`src/rtl/countdown_sequencer.sv`:
```
// -----------------------------------------------------------------------------
// countdown_sequencer
//
// Sequences the pre-round "3, 2, 1, FIGHT" overlay and generates the sprite
// ROM address for a 64x64 sprite drawn 2x-scaled into a 128x128 screen window.
// Video frames are counted from the pixel (0,0) position. Each digit is shown
// for FRAMES_PER_STEP frames and FIGHT for FIGHT_FRAMES frames. Player controls
// are released when FIGHT begins.
//
// Build option:
//   COUNTDOWN_PAUSE_EN  when defined, pause=1 freezes the countdown (frame ticks
//                       are ignored) while the overlay keeps drawing. When
//                       undefined, the pause port is present but has no effect.
//
// Ports:
//   vga_clk      in   1   pixel clock, all state updates on posedge
//   reset_n      in   1   asynchronous active-low reset
//   DrawX        in  10   current pixel column
//   DrawY        in  10   current pixel row
//   start        in   1   one-cycle request to begin the countdown
//   abort        in   1   level, forces IDLE
//   pause        in   1   level, freezes the countdown (pause build only)
//   sprite_sel   out  2   0=digit 3, 1=digit 2, 2=digit 1, 3=FIGHT
//   sprite_on    out  1   registered: pixel inside window while busy
//   rom_address  out 12   registered 64x64 sprite ROM address
//   fight_pulse  out  1   one-cycle pulse on the first FIGHT cycle
//   controls_en  out  1   high in FIGHT and DONE
//   busy         out  1   high in CD3, CD2, CD1 and FIGHT
// -----------------------------------------------------------------------------
module countdown_sequencer #(
  parameter int FRAMES_PER_STEP = 60,
  parameter int FIGHT_FRAMES    = 30,
  parameter int SPR_X           = 256,
  parameter int SPR_Y           = 176
) (
  input  logic        vga_clk,
  input  logic        reset_n,
  input  logic [9:0]  DrawX,
  input  logic [9:0]  DrawY,
  input  logic        start,
  input  logic        abort,
  input  logic        pause,
  output logic [1:0]  sprite_sel,
  output logic        sprite_on,
  output logic [11:0] rom_address,
  output logic        fight_pulse,
  output logic        controls_en,
  output logic        busy
);

  // ---------------------------------------------------------------------------
  // Derived constants
  // ---------------------------------------------------------------------------
  localparam int MAX_FRAMES = (FRAMES_PER_STEP > FIGHT_FRAMES) ?
                              FRAMES_PER_STEP : FIGHT_FRAMES;
  localparam int CNT_W      = $clog2(MAX_FRAMES + 1);

  localparam logic [CNT_W-1:0] STEP_LAST  = CNT_W'(FRAMES_PER_STEP - 1);
  localparam logic [CNT_W-1:0] FIGHT_LAST = CNT_W'(FIGHT_FRAMES - 1);

  // Window bounds are compared at 11 bits so SPR_X+128 cannot wrap.
  localparam logic [10:0] WIN_X_LO = 11'(SPR_X);
  localparam logic [10:0] WIN_X_HI = 11'(SPR_X + 128);
  localparam logic [10:0] WIN_Y_LO = 11'(SPR_Y);
  localparam logic [10:0] WIN_Y_HI = 11'(SPR_Y + 128);

  localparam logic [9:0]  ORG_X    = 10'(SPR_X);
  localparam logic [9:0]  ORG_Y    = 10'(SPR_Y);

  typedef enum logic [2:0] {
    S_IDLE  = 3'd0,
    S_CD3   = 3'd1,
    S_CD2   = 3'd2,
    S_CD1   = 3'd3,
    S_FIGHT = 3'd4,
    S_DONE  = 3'd5
  } state_e;

  // ---------------------------------------------------------------------------
  // State
  // ---------------------------------------------------------------------------
  state_e             state_q, state_d;
  logic [CNT_W-1:0]   frame_cnt_q, frame_cnt_d;
  logic               frame_tick_q;
  logic               fight_pulse_q, fight_pulse_d;
  logic               sprite_on_q, sprite_on_d;
  logic [11:0]        rom_address_q, rom_address_d;

  logic               tick_en;
  logic               win;
  logic [9:0]         dx, dy;
  logic [9:0]         half_x, half_y;

  // ---------------------------------------------------------------------------
  // Frame tick: one cycle, the cycle after pixel (0,0) is presented
  // ---------------------------------------------------------------------------
  always_ff @(posedge vga_clk or negedge reset_n) begin
    if (!reset_n) begin
      frame_tick_q <= 1'b0;
    end else begin
      frame_tick_q <= (DrawX == 10'd0) && (DrawY == 10'd0);
    end
  end

`ifdef COUNTDOWN_PAUSE_EN
  // Pause only masks the tick, so start/abort still act immediately.
  assign tick_en = frame_tick_q && !pause;
`else
  logic unused_pause;
  assign unused_pause = pause;
  assign tick_en      = frame_tick_q;
`endif

  // ---------------------------------------------------------------------------
  // Sequencer: next state and frame counter
  // ---------------------------------------------------------------------------
  always_comb begin
    state_d       = state_q;
    frame_cnt_d   = frame_cnt_q;
    fight_pulse_d = 1'b0;

    if (abort) begin
      state_d     = S_IDLE;
      frame_cnt_d = '0;
    end else if (start && ((state_q == S_IDLE) || (state_q == S_DONE))) begin
      // A tick arriving together with start is swallowed here.
      state_d     = S_CD3;
      frame_cnt_d = '0;
    end else if (tick_en) begin
      unique case (state_q)
        S_CD3: begin
          if (frame_cnt_q == STEP_LAST) begin
            state_d     = S_CD2;
            frame_cnt_d = '0;
          end else begin
            frame_cnt_d = frame_cnt_q + 1'b1;
          end
        end
        S_CD2: begin
          if (frame_cnt_q == STEP_LAST) begin
            state_d     = S_CD1;
            frame_cnt_d = '0;
          end else begin
            frame_cnt_d = frame_cnt_q + 1'b1;
          end
        end
        S_CD1: begin
          if (frame_cnt_q == STEP_LAST) begin
            state_d     = S_FIGHT;
            frame_cnt_d = '0;
          end else begin
            frame_cnt_d = frame_cnt_q + 1'b1;
          end
        end
        S_FIGHT: begin
          if (frame_cnt_q == FIGHT_LAST) begin
            state_d     = S_DONE;
            frame_cnt_d = '0;
          end else begin
            frame_cnt_d = frame_cnt_q + 1'b1;
          end
        end
        default: begin
          // IDLE and DONE do not count frames.
        end
      endcase
    end

    fight_pulse_d = (state_q == S_CD1) && (state_d == S_FIGHT);
  end

  always_ff @(posedge vga_clk or negedge reset_n) begin
    if (!reset_n) begin
      state_q       <= S_IDLE;
      frame_cnt_q   <= '0;
      fight_pulse_q <= 1'b0;
    end else begin
      state_q       <= state_d;
      frame_cnt_q   <= frame_cnt_d;
      fight_pulse_q <= fight_pulse_d;
    end
  end

  // ---------------------------------------------------------------------------
  // State decode
  // ---------------------------------------------------------------------------
  always_comb begin
    sprite_sel  = 2'd0;
    busy        = 1'b0;
    controls_en = 1'b0;
    unique case (state_q)
      S_CD3: begin
        sprite_sel = 2'd0;
        busy       = 1'b1;
      end
      S_CD2: begin
        sprite_sel = 2'd1;
        busy       = 1'b1;
      end
      S_CD1: begin
        sprite_sel = 2'd2;
        busy       = 1'b1;
      end
      S_FIGHT: begin
        sprite_sel  = 2'd3;
        busy        = 1'b1;
        controls_en = 1'b1;
      end
      S_DONE: begin
        controls_en = 1'b1;
      end
      default: begin
        // IDLE: everything low.
      end
    endcase
  end

  // ---------------------------------------------------------------------------
  // Pixel path: window test and 2x-scaled ROM address, one cycle of latency
  // ---------------------------------------------------------------------------
  always_comb begin
    win = ({1'b0, DrawX} >= WIN_X_LO) && ({1'b0, DrawX} < WIN_X_HI) &&
          ({1'b0, DrawY} >= WIN_Y_LO) && ({1'b0, DrawY} < WIN_Y_HI);

    // 10-bit offsets; only meaningful (and < 128) inside the window.
    dx     = DrawX - ORG_X;
    dy     = DrawY - ORG_Y;
    half_x = dx >> 1;
    half_y = dy >> 1;

    sprite_on_d   = win && busy;
    rom_address_d = win ? (12'(half_x) + (12'(half_y) << 6)) : 12'd0;
  end

  always_ff @(posedge vga_clk or negedge reset_n) begin
    if (!reset_n) begin
      sprite_on_q   <= 1'b0;
      rom_address_q <= 12'd0;
    end else begin
      sprite_on_q   <= sprite_on_d;
      rom_address_q <= rom_address_d;
    end
  end

  assign sprite_on   = sprite_on_q;
  assign rom_address = rom_address_q;
  assign fight_pulse = fight_pulse_q;

endmodule

```
`config.mk`:
```
export PLATFORM = asap7
export DESIGN_NAME = countdown_sequencer
export DESIGN_NICKNAME = d
export VERILOG_FILES = /design/src/rtl/countdown_sequencer.sv
export SDC_FILE = /design/constraint.sdc
export NUM_CORES = 1
export LEC_CHECK = 0
export BUFFER_PORTS_ARGS = -buffer_cell BUFx3_ASAP7_75t_R
export CAP_MARGIN = 0
export CELL_PAD_IN_SITES_DETAIL_PLACEMENT = 0
export CELL_PAD_IN_SITES_GLOBAL_PLACEMENT = 1
export CORE_ASPECT_RATIO = 0.9
export CORE_MARGIN = 1
export CORE_UTILIZATION = 42
export CORNER = TC
export DETAILED_ROUTE_END_ITERATION = 6
export GPL_ROUTABILITY_DRIVEN = 0
export GPL_TIMING_DRIVEN = 0
export PLACE_DENSITY = 0.83
export SLEW_MARGIN = 5
export SYNTH_ARGS = -nofsm -noshare
export SYNTH_HDL_FRONTEND = slang
export SYNTH_SLANG_ARGS = --single-unit
```
`constraint.sdc`:
```
# times in ps, capacitances in fF
create_clock -name vga_clk -period 290 [get_ports vga_clk]
set_clock_uncertainty 5 [all_clocks]
set_input_delay 14.5 -clock vga_clk [delete_from_list [all_inputs] [get_ports vga_clk]]
set_output_delay 14.5 -clock vga_clk [all_outputs]
set_load 10 [all_outputs]
```
==> results of run 1 <==
==> report_power, final <==
group / leakage, nW / internal, mW / switching (mW) / total (mW)
Combinational: 21.4 / 0.0224 / 0.0213 / 0.0437
Clock: 0.281 / 0.0122 / 0.0307 / 0.0429
Sequential: 3.39 / 0.0537 / 0.000226 / 0.0540
Total: 25.0 / 0.0884 / 0.0522 / 0.141
==> cells in the final DEF, fill, tap and decap left out, types with 2 or more instances in the layout <==
| cell type | n |
|---|---|
| BUFx2 | 44 |
| BUFx3 | 44 |
| INVx1 | 24 |
| DFFASRHQNx1 | 24 |
| TIEHIx1 | 24 |
| AND2x2 | 18 |
| NOR2x1 | 9 |
| AO21x1 | 7 |
| AND3x1 | 6 |
| OA21x2 | 6 |
| OR3x1 | 6 |
| OR4x1 | 6 |
| XNOR2x2 | 5 |
| OAI21x1 | 5 |
| OA211x2 | 4 |
| OR5x1 | 4 |
| XNOR2x1 | 3 |
| OR2x2 | 3 |
| AND4x1 | 2 |
| AND5x1 | 2 |
| NOR2x2 | 2 |
| AOI21x1 | 2 |
| NAND2x1 | 2 |
==> routing by layer <==
metal | vias to the layer above | share of wire [%]
M1 | 696 | -
M2 | 886 | 35
M3 | 79 | 51
M4 | 24 | 9.4
M5 | 0 | 4.0
M6 | 0 | 0
M7 | - | 0
==> sequential cells by signal, summed over array words and instances, names as in the netlist <==
signal / cells
frame_cnt_q: 6
sprite_on: 1
fight_pulse: 1
state_q: 3
frame_tick_q: 1
rom_address: 12
==> metrics by stage <==
| step | instance area [µm²] | hold slack, ps | total power, mW |
|---|---|---|---|
| 6_report | 30.5 | 1.71 | 0.141 |
| 5_1_grt | 30.5 | 0.468 | 0.146 |
| 4_1_cts | 30.0 | 0.0136 | 0.140 |
| 3_5_place_dp | 27.1 | 19.0 | 0.0913 |
| 3_3_place_gp | 27.1 | 18.6 | 0.0908 |
| 2_1_floorplan | 22.1 | -11.7 | 0.0766 |
==> path summary, 6_finish.rpt <==
path	from	slack [ps]	to
worst max-delay path	frame_cnt_q[0]$_DFFE_PN0P_	8	state_q[1]$_DFF_PN0_
max in group asynchronous	reset_n	237	frame_tick_q$_DFF_PN0_
worst min-delay path	DrawY[4]	2	rom_address[9]$_DFF_PN0_
worst max register to register	frame_cnt_q[0]$_DFFE_PN0P_	8	state_q[1]$_DFF_PN0_
worst min register to register	frame_tick_q$_DFF_PN0_	68	state_q[2]$_DFF_PN0_
min in group asynchronous	reset_n	9	frame_cnt_q[3]$_DFFE_PN0P_
==> cells by family after synthesis <==
logic type,synth area share [%]
xor+xnor,7.04
flops,43.1
other cells,0.207
compound gates,13.5
simple gates,28.9
buf+inv,7.25
==> worst reg2reg max path, stage delays in order (launching register included) <==
cell and delay, ps:
DFFASRHQNx1 73, OR2x2 31, OR5x1 54, OR3x1 38, OR2x2 27, XNOR2x1 25
NOR2x2 11
==> cell type report <==
type,instances,area [µm²]
clock inverter,1,0.0729
timing repair buffer,83,6.68
clock buffer,3,0.219
buffer,4,0.423
sequential,24,9.10
tap,48,1.40
inverter,25,1.11
tie,24,1.05
fill,252,17.4
multi-input combinational,98,10.5
==> synthesized netlist by cell type (all sizes together) <==
cell type	n
AOI21	2
OR3	6
AO21	7
OAI21	5
NAND2	3
AND5	2
OA211	4
AND3	6
INV	25
OR4	6
NOR3	1
BUF	4
AO31	1
AND2	19
XNOR2	8
XOR2	1
AND4	2
NOR2	11
AO32	1
OR5	4
DFFASRHQN	24
OA21	6
OR2	3
TIEHI	1
==> repair_timing <==
item	CTS	global route
setup buffers	1	1
hold buffers	34	6
endpoints found under the hold margin	41	6
setup endpoints to repair	1	1
pin swaps	0	1
==> metrics.txt, run 1 <==
WP data required=318 ps; M4 usage=3.45%; crit path time final=282 ps; Final WS setup=about 8 ps; M4 WL=about 38 µm; Worst Path Max Fanout=4; Max-Cap Viols=0; max_slew headroom=67.2%; synth warn=1; wl on M2=141 µm; outcome=completed; top cell type's share of synthesized area=~43%; Post-Place Cells=264; Synth area leaders=DFFASRHQNx1 43%, AND2x2 7.5%, INVx1 5.0%; global-route M3 utilization=12.9%; Arrival @ worst endpoint=310 ps; crit-path max cell delay=73 ps; Max Slew Vio Count=0; Syn Inst Count=152; row count=24; GR Util M2=between 10% and 20%; die area=82.7 µm²; M3 WL=about 210 µm; antenna cells=0; post-cts sizing count=0; vias in the first global route=1,677; Startpoint Class=flop; Area Growth Syn to Fin=44.4%; first-pass GRT wire length=684 µm; CP dominant cell by count=OR2x2; Critical Path Stages=6; Layout Utilization=63.6%; H-tree depth=1; RSZ-0062 raised after global routing=no; Die Wd=9.48 µm; Netlist cell types=32; antenna-violating nets left=0; Total Neg Setup Slack=0 ps; Power Dens Cells=4610 nW/µm²; final clock period utilization by the worst path=97.3%; GR Util All Layers=around 6.4%; Vias=~1,700; Routed WL=405 µm; Worst Setup End Kind=flop; via-per-instance ratio=roughly 5.4; worst slew pin tran=105 ps; boundary pin count=43; DR iter-0 viols=25; CP max-delay cell=DFFASRHQNx1; fraction of layout cells with a size suffix above 1=between 50% and 60%; wire length per cell=1.31 µm; TritonCTS Sinks=24; sequential cell area fraction in the yosys report=43.1%; largest net degree at the start of global routing=25; Synth Register Bits=24; clk slew on worst S/H paths=46 ps; worst r2r path cells=6; post-synth top area cell=DFFASRHQNx1; GRT overflow=0; FMAX=3.55 GHz; CTS root buf=BUFx2; WP buf/inv=0; drt pass-1 iters=4; CP cell instances=OR2x2 > OR5x1 > OR3x1 > OR2x2 > XNOR2x1 > NOR2x2; clock buffer depth=2; CTS tree=built; CP Class=flop to flop; grt peak-use layer=M3; post-DP HPWL=304 µm; IO Port Bufs=41; total CTS buffers=3; final setup vio count=0; family with the most delay on the worst path=simple AND/OR/NAND/NOR gates; Initial Util=44.1%; Final Hold Fails=0; # DRC=0; leak pwr=between 20 and 30 nW; latest clock arrival within the worst-skew pair=around 50 ps; Worst Hold Path Cells=4; Die H=around 8.7 µm; Max VDD drop=1.55 mV; Non-Filler Instances=310; Hold Crit Class=primary input to flop; synthesized area=about 21 µm²; # nets final=288; Mean Syn Cell Area=0.139 µm²; core area=47.9 µm²; Place WS=between 6 and 7 ps
No activity file was read; power rests on OpenSTA's default activity.
==> run 2, diff against run 1 <==
--- a/config.mk
+++ b/config.mk
@@ -5,6 +5,7 @@
 export SDC_FILE = /design/constraint.sdc
 export NUM_CORES = 1
 export LEC_CHECK = 0
+export ABC_AREA = 1
 export BUFFER_PORTS_ARGS = -buffer_cell BUFx3_ASAP7_75t_R
 export CAP_MARGIN = 0
 export CELL_PAD_IN_SITES_DETAIL_PLACEMENT = 0
==> run 2 against run 1 <==
  * Non-clock buffer count down 8
  * Design area up 5.2%
  * Worst hold slack better by 2.2 ps
  * Final cell count up 8.7%
  * Largest power group unchanged
==> metrics.txt, run 2 <==
Worst R2R End=frame_cnt_q[1]$_DFFE_PN0P_ (was state_q[1]$_DFF_PN0_); Max Slew Vio Count=0 (unchanged); leak pwr=25.2 nW (was 25.0 nW); GRT overflow=0 (unchanged); Hold Crit Class=primary input to flop (unchanged); total CTS buffers=3 (unchanged); Netlist cell types=28 (was 32); top cell type's share of synthesized area=39.2% (was 43.1%); dpl cell area=29.2 µm² (was 27.1 µm²); number of flip-flops in the largest register=12 (unchanged); drt pass-1 iters=4 (unchanged); max_slew headroom=67.1% (was 67.2%); hold path endpoint=rom_address[2]$_DFF_PN0_ (was rom_address[9]$_DFF_PN0_); Mean Syn Cell Area=0.126 µm² (was 0.139 µm²); post-DP HPWL=317 µm (was 304 µm); grt peak-use layer=M2 (was M3); vias in the first global route=1,733 (was 1,677); via-per-instance ratio=5.19 (was 5.44); Worst Setup End Kind=primary output (was flop); row count=25 (was 24); Power Dens Cells=4790 nW/µm² (was 4610 nW/µm²); worst r2r path cells=6 (unchanged); clk slew on worst S/H paths=42 ps (was 46 ps); DR iter-0 viols=26 (was 25); die area=89.0 µm² (was 82.7 µm²); sequential cell area fraction in the yosys report=39.2% (was 43.1%); outcome=completed (unchanged); Startpoint Class=flop (unchanged); Vias=1,749 (was 1,685); R2R Path Start=state_q[2]$_DFF_PN0_ (was frame_cnt_q[0]$_DFFE_PN0P_); Max VDD drop=1.48 mV (was 1.55 mV); IO Port Bufs=41 (unchanged); WP buf/inv=3 (was 0); Die H=9.05 µm (was 8.73 µm); core area=52.5 µm² (was 47.9 µm²); Worst Hold Path Cells=4 (unchanged); boundary pin count=43 (unchanged); antenna cells=0 (unchanged); H-tree depth=1 (unchanged); antenna-violating nets left=0 (unchanged); CP max-delay cell=DFFASRHQNx1 (unchanged); CP cell instances=INVx1 > AND3x1 > NOR2x1 > INVx1 > BUFx3 (was OR2x2 > OR5x1 > OR3x1 > OR2x2 > XNOR2x1 > NOR2x2); M4 usage=1.44% (was 3.45%); largest net degree at the start of global routing=25 (unchanged); Synth Register Bits=24 (unchanged); CP Class=flop to primary output (was flop to flop); Syn Inst Count=184 (was 152); Max-Cap Viols=0 (unchanged); ys async rst share=100% (unchanged); Arrival @ worst endpoint=256 ps (was 310 ps); FMAX=3.63 GHz (was 3.55 GHz); Synth area leaders=DFFASRHQNx1 39%, NOR2x1 9.8%, OAI21x1 7.5% (was DFFASRHQNx1 43%, AND2x2 7.5%, INVx1 5.0%); TritonCTS Sinks=24 (unchanged); GR Util All Layers=6.27% (was 6.36%); CTS tree=built (unchanged); crit-path max cell delay=70 ps (was 73 ps); count leader, synth=INVx1; global-route M3 utilization=12.7% (was 12.9%); most common flop cell mapped by yosys=DFFASRHQNx1 (unchanged); Worst Path Max Fanout=5 (was 4); # DRC=0 (unchanged); final setup vio count=0 (unchanged); wire length per cell=1.22 µm (was 1.31 µm); FF-to-FF setup slack=18 ps (was 8 ps); synth warn=1 (unchanged); CP dominant cell by count=INVx1 (was OR2x2); Final Hold Fails=0 (unchanged); GR Util M2=13.0% (was 11.9%); Layout Utilization=61.1% (was 63.6%); synth cell count leaders=38 x INVx1, 26 x NOR2x1, 24 x DFFASRHQNx1 (was 24 x DFFASRHQNx1, 24 x INVx1, 18 x AND2x2); worst slew pin tran=105 ps (about the same); origin of the worst min-delay path=DrawX[3] (was DrawY[4]); RSZ-0062 raised after global routing=no (unchanged); leading cell type in the layout, fill and taps excluded=BUFx3; family with the most delay on the worst path=buffers and inverters (was simple AND/OR/NAND/NOR gates); most frequent cells in the layout=43 x BUFx3, 38 x INVx1, 38 x BUFx2, 26 x NOR2x1 (was 44 x BUFx2, 44 x BUFx3, 24 x INVx1, 24 x DFFASRHQNx1, 24 x TIEHIx1); Die Wd=9.83 µm (was 9.48 µm); first-pass GRT wire length=703 µm (was 684 µm); Routed WL=412 µm (was 405 µm); Final Cell Area=32.1 µm² (was 30.5 µm²); fraction of layout cells with a size suffix above 1=38.3% (was 51.1%); synthesized area=23.2 µm² (was 21.1 µm²); CTS root buf=BUFx2 (unchanged); # nets final=313 (was 288); crit path time final=275 ps (was 282 ps); latest clock arrival within the worst-skew pair=51 ps (about the same); Total Neg Setup Slack=0 ps (unchanged); Critical Path Stages=5 (was 6); Initial Util=44.2% (was 44.1%); clock buffer depth=2 (unchanged); post-synth top area cell=DFFASRHQNx1 (unchanged); Area Growth Syn to Fin=38.4% (was 44.4%); final clock period utilization by the worst path=94.9% (was 97.3%); WP data required=271 ps (was 318 ps)
## run 2: changes by cell type in the layout (fill, tap and decap cells not counted), sizes merged, moves of 7 or more
cell   previous run  this run
AND2             19        12
BUF              90        82
INV              26        42
NAND2             3        16
NOR2             11        27
OAI21             5        15
XNOR2             8         1
## run 2: area by class of cell
type                            count  area [µm²]
Buffer                              3       0.306
Clock buffer                        3       0.219
Clock inverter                      1      0.0729
Fill cell                         335        20.4
Inverter                           41        1.92
Multi-Input combinational cell    115        11.8
Sequential cell                    24        9.10
Tap cell                           50        1.46
Tie cell                           24        1.05
Timing Repair Buffer               76        6.15
## run 2: how the worst max path moves through the flow
stage                                    start                          to  slack, ps
after CTS                 state_q[2]$_DFF_PN0_                        busy         13
after global routing      state_q[2]$_DFF_PN0_                        busy          3
after detailed placement  state_q[2]$_DFF_PN0_  frame_cnt_q[2]$_DFFE_PN0P_          9
after global placement    state_q[2]$_DFF_PN0_  frame_cnt_q[2]$_DFFE_PN0P_         10
final                     state_q[2]$_DFF_PN0_                        busy         15
after floorplan           state_q[2]$_DFF_PN0_         sprite_on$_DFF_PN0_          9
## run 2: cell families (layout without fill, tap and decap cells)
kind of cell / Yosys count / count (layout) / share of synthesized area, %
other cells: 1 / 24 / 0.189
compound gates: 31 / 31 / 14.7
flops: 24 / 24 / 39.2
simple gates: 78 / 78 / 32.0
xor+xnor: 6 / 6 / 4.21
buf+inv: 44 / 124 / 9.62
## run 2: metrics by stage
stage                     instances  power [mW]  setup WS [ps]  hold WS [ps]
after global placement          298       0.105           9.96          19.8
after CTS                       337       0.154           12.9          2.72
final                           337       0.154           14.6          3.92
after global routing            337       0.160           3.03          1.09
after floorplan                 207      0.0902           9.12         -11.7
after detailed placement        298       0.105           8.70          20.6
## run 2: what timing repair did
item / in CTS / in global routing
setup buffers: 1 / 0
hold endpoints to repair: 41 / 0
endpoints found under the setup margin: 3 / 0
hold buffers: 34 / 0
gates resized for setup: 0 / 0
## run 2: power breakdown
group	total (mW)	internal [mW]	switching [mW]
clock	0.0434	0.0123	0.0311
combinational	0.0528	0.0227	0.0301
sequential	0.0573	0.0564	0.000982
total	0.154	0.0914	0.0622
## run 2: worst reg2reg max path, stage by stage, from the launching register on
cell	delay, ps
DFFASRHQNx1	68
BUFx3	29
XOR2x1	29
OAI21x1	34
AOI21x1	53
OAI21x1	23
AOI21x1	15
## run 2: per-layer routing
metal	up-vias	routed length, µm
M1	743	-
M2	907	160
M3	70	201
M4	29	23
M5	0	27
M6	0	0
M7	-	0
==> run 3, diff against run 2 <==
--- a/config.mk
+++ b/config.mk
@@ -12,12 +12,12 @@
 export CELL_PAD_IN_SITES_GLOBAL_PLACEMENT = 1
 export CORE_ASPECT_RATIO = 0.9
 export CORE_MARGIN = 1
-export CORE_UTILIZATION = 42
+export CORE_UTILIZATION = 45
 export CORNER = TC
 export DETAILED_ROUTE_END_ITERATION = 6
 export GPL_ROUTABILITY_DRIVEN = 0
 export GPL_TIMING_DRIVEN = 0
-export PLACE_DENSITY = 0.83
+export PLACE_DENSITY = 0.88
 export SLEW_MARGIN = 5
 export SYNTH_ARGS = -nofsm -noshare
 export SYNTH_HDL_FRONTEND = slang
==> constraint.sdc (replaced) <==
# times in ps, capacitances in fF
create_clock -name vga_clk -period 360 [get_ports vga_clk]
set_clock_uncertainty 5 [all_clocks]
set_input_delay 18 -clock vga_clk [delete_from_list [all_inputs] [get_ports vga_clk]]
set_output_delay 18 -clock vga_clk [all_outputs]
set_load 10 [all_outputs]
==> run 3 against run 2 <==
  * Global-route usage increased by 0.41 points
  * Power fell by 19%
  * Sequential power down 19%
  * Via count up 0.11%
  * Sequential share of layout area is 0.19 points higher
  * Non-clock buffer count fell by 2
  * Largest power group unchanged
  * Highest routed layer unchanged
==> metrics.txt, run 3 (synthesized netlist as in run 2, its figures left out) <==
# nets final=311 (was 313); clock buffer depth=2 (unchanged); Worst R2R End=state_q[0]$_DFF_PN0_ (was frame_cnt_q[1]$_DFFE_PN0P_); TritonCTS Sinks=24 (unchanged); Worst Setup SP=state_q[2]$_DFF_PN0_ (unchanged); combinational fraction of design power=34.0% (was 34.4%); wire length per cell=1.24 µm (was 1.22 µm); R2R Path Start=state_q[2]$_DFF_PN0_ (unchanged); Setup Fix Bufs, Post-CTS=0 (was 1); crit-path max cell delay=97 ps (was 70 ps); antenna cells=0 (unchanged); Power Dens Cells=3910 nW/µm² (was 4790 nW/µm²); via-per-instance ratio=5.26 (was 5.19); # DRC=0 (unchanged); latest clock arrival within the worst-skew pair=52 ps (was 51 ps); Max Slew Vio Count=0 (unchanged); sequential share of power=37.1% (was 37.3%); Critical Path Stages=5 (unchanged); clk slew on worst S/H paths=45 ps (was 42 ps); boundary pin count=43 (unchanged); Clock Power Share=28.9% (was 28.3%); Hold Crit Class=primary input to flop (unchanged); CTS tree=built (unchanged); DR iter-0 viols=28 (was 26); max_slew headroom=66.6% (was 67.1%); Max-Cap Viols=0 (unchanged); worst r2r path cells=7 (was 6); GRT overflow=0 (unchanged); Vias=1,751 (was 1,749); Place WS=78.8 ps (was 8.70 ps); first-pass GRT wire length=712 µm (was 703 µm); Max VDD drop=1.36 mV (was 1.48 mV); Die Wd=9.57 µm (was 9.83 µm); most frequent cells in the layout=42 x BUFx3, 38 x INVx1, 37 x BUFx2, 26 x NOR2x1 (was 43 x BUFx3, 38 x INVx1, 38 x BUFx2, 26 x NOR2x1); Sw Ratio=41.0% (was 40.5%); Arrival @ worst endpoint=300 ps (was 256 ps); Die H=8.81 µm (was 9.05 µm); P_sw=0.0511 mW (was 0.0622 mW); post-DP HPWL=314 µm (was 317 µm); Worst Setup End Kind=primary output (unchanged); WP data required=337 ps (was 271 ps); RSZ-0062 raised after global routing=no (unchanged); core area=48.6 µm² (was 52.5 µm²); largest net degree at the start of global routing=25 (unchanged); GR Util All Layers=6.68% (was 6.27%); antenna-violating nets left=0 (unchanged); CP max-delay cell=DFFASRHQNx1 (unchanged); Pint=0.0735 mW (was 0.0914 mW); Routed WL=412 µm (unchanged); Final WS setup=37.2 ps (was 14.6 ps); H-tree depth=1 (unchanged); outcome=completed (unchanged); leading cell type in the layout, fill and taps excluded=BUFx3 (unchanged); Startpoint Class=flop (unchanged); Layout Utilization=65.5% (was 61.1%); Worst Path Max Fanout=6 (was 5); Area Growth Syn to Fin=37.5% (was 38.4%); leak pwr=24.9 nW (was 25.2 nW); hold path endpoint=rom_address[8]$_DFF_PN0_ (was rom_address[2]$_DFF_PN0_); fillcell total=289 (was 335); vias in the first global route=1,798 (was 1,733); final setup vio count=0 (unchanged); final clock period utilization by the worst path=89.7%; row count=24 (was 25); die area=84.3 µm² (was 89.0 µm²); Total Neg Setup Slack=0 ps (unchanged); family with the most delay on the worst path=flip-flops (was buffers and inverters); CP cell instances=INVx1 > AND3x1 > NOR2x1 > INVx1 > BUFx3 (unchanged); FF-to-FF setup slack=67 ps (was 18 ps); crit path time final=between 300 and 400 ps; Tot Pwr=0.125 mW (was 0.154 mW); CP dominant cell by count=INVx1 (unchanged); number of flip-flops in the largest register=12 (unchanged); CP Class=flop to primary output (unchanged); drt pass-1 iters=3 (was 4); Final Hold Fails=0 (unchanged); Multi-input gate area=11.8 µm² (unchanged); total CTS buffers=3 (unchanged); WP buf/inv=3 (unchanged); CTS root buf=BUFx2 (unchanged); FMAX=3.10 GHz; IO Port Bufs=41 (unchanged); Register Area=9.10 µm² (unchanged); Initial Util=47.7% (was 44.2%); origin of the worst min-delay path=DrawY[3] (was DrawX[3]); Worst Hold Path Cells=4 (unchanged); fraction of layout cells with a size suffix above 1=37.9% (was 38.3%); worst slew pin tran=107 ps (was 105 ps)
run 3: cell types whose count changed in the layout (fill, tap and decap cells not counted), sizes merged:
cell,previous run,this run
BUF,82,80
run 3: timing repair:
action	CTS	global route
hold buffers	33	0
endpoints found under the hold margin	39	0
setup endpoints to repair	0	0
resized for setup	0	0
run 3: worst register-to-register path: cells and delay by family, from the launching register on:
family / cells / stage delay [ps]
simple gates: 3 / 87
flops: 1 / 97
compound gates: 2 / 33
buf+inv: 2 / 62
run 3: power by group through the flow:
stage / registers [mW] / clock network (mW) / logic [mW]
final: 0.0462 / 0.0360 / 0.0424
after global routing: 0.0462 / 0.0389 / 0.0446
after CTS: 0.0461 / 0.0367 / 0.0424
after detailed placement: 0.0480 / 0 / 0.0369
after global placement: 0.0479 / 0 / 0.0368
after floorplan: 0.0479 / 0 / 0.0247
run 3: stage by stage:
step	hold WS (ps)	instances	area, µm²
finish	2.76	333	31.9
global route	1.91	333	31.9
CTS	2.05	333	31.9
detailed placement	23.9	296	29.2
global placement	23.4	296	29.2
floorplan	-8.16	207	24.2
run 3: area by class of cell:
cell class,count,area share (%)
Multi-Input combinational cell,115,37.1
Sequential cell,24,28.5
Timing Repair Buffer,74,18.8
Inverter,41,6.04
Tap cell,48,4.39
Tie cell,24,3.29
Buffer,3,0.961
Clock buffer,3,0.686
Clock inverter,1,0.229
run 3: metal layers:
metal	share of wire, %	wire length (µm)	GRT usage, %
M7	0	0	0
M6	0	0	0
M5	8.0	33	4.05
M4	8.0	33	1.79
M3	49	201	13.2
M2	35	143	13.7
run 3: worst max-delay path by stage:
| stage | end | slack (ps) |
|---|---|---|
| finish | busy | 37 |
| global route | busy | 27 |
| CTS | busy | 37 |
| detailed placement | frame_cnt_q[5]$_DFFE_PN0P_ | 79 |
| global placement | frame_cnt_q[5]$_DFFE_PN0P_ | 80 |
| floorplan | sprite_on$_DFF_PN0_ | 79 |
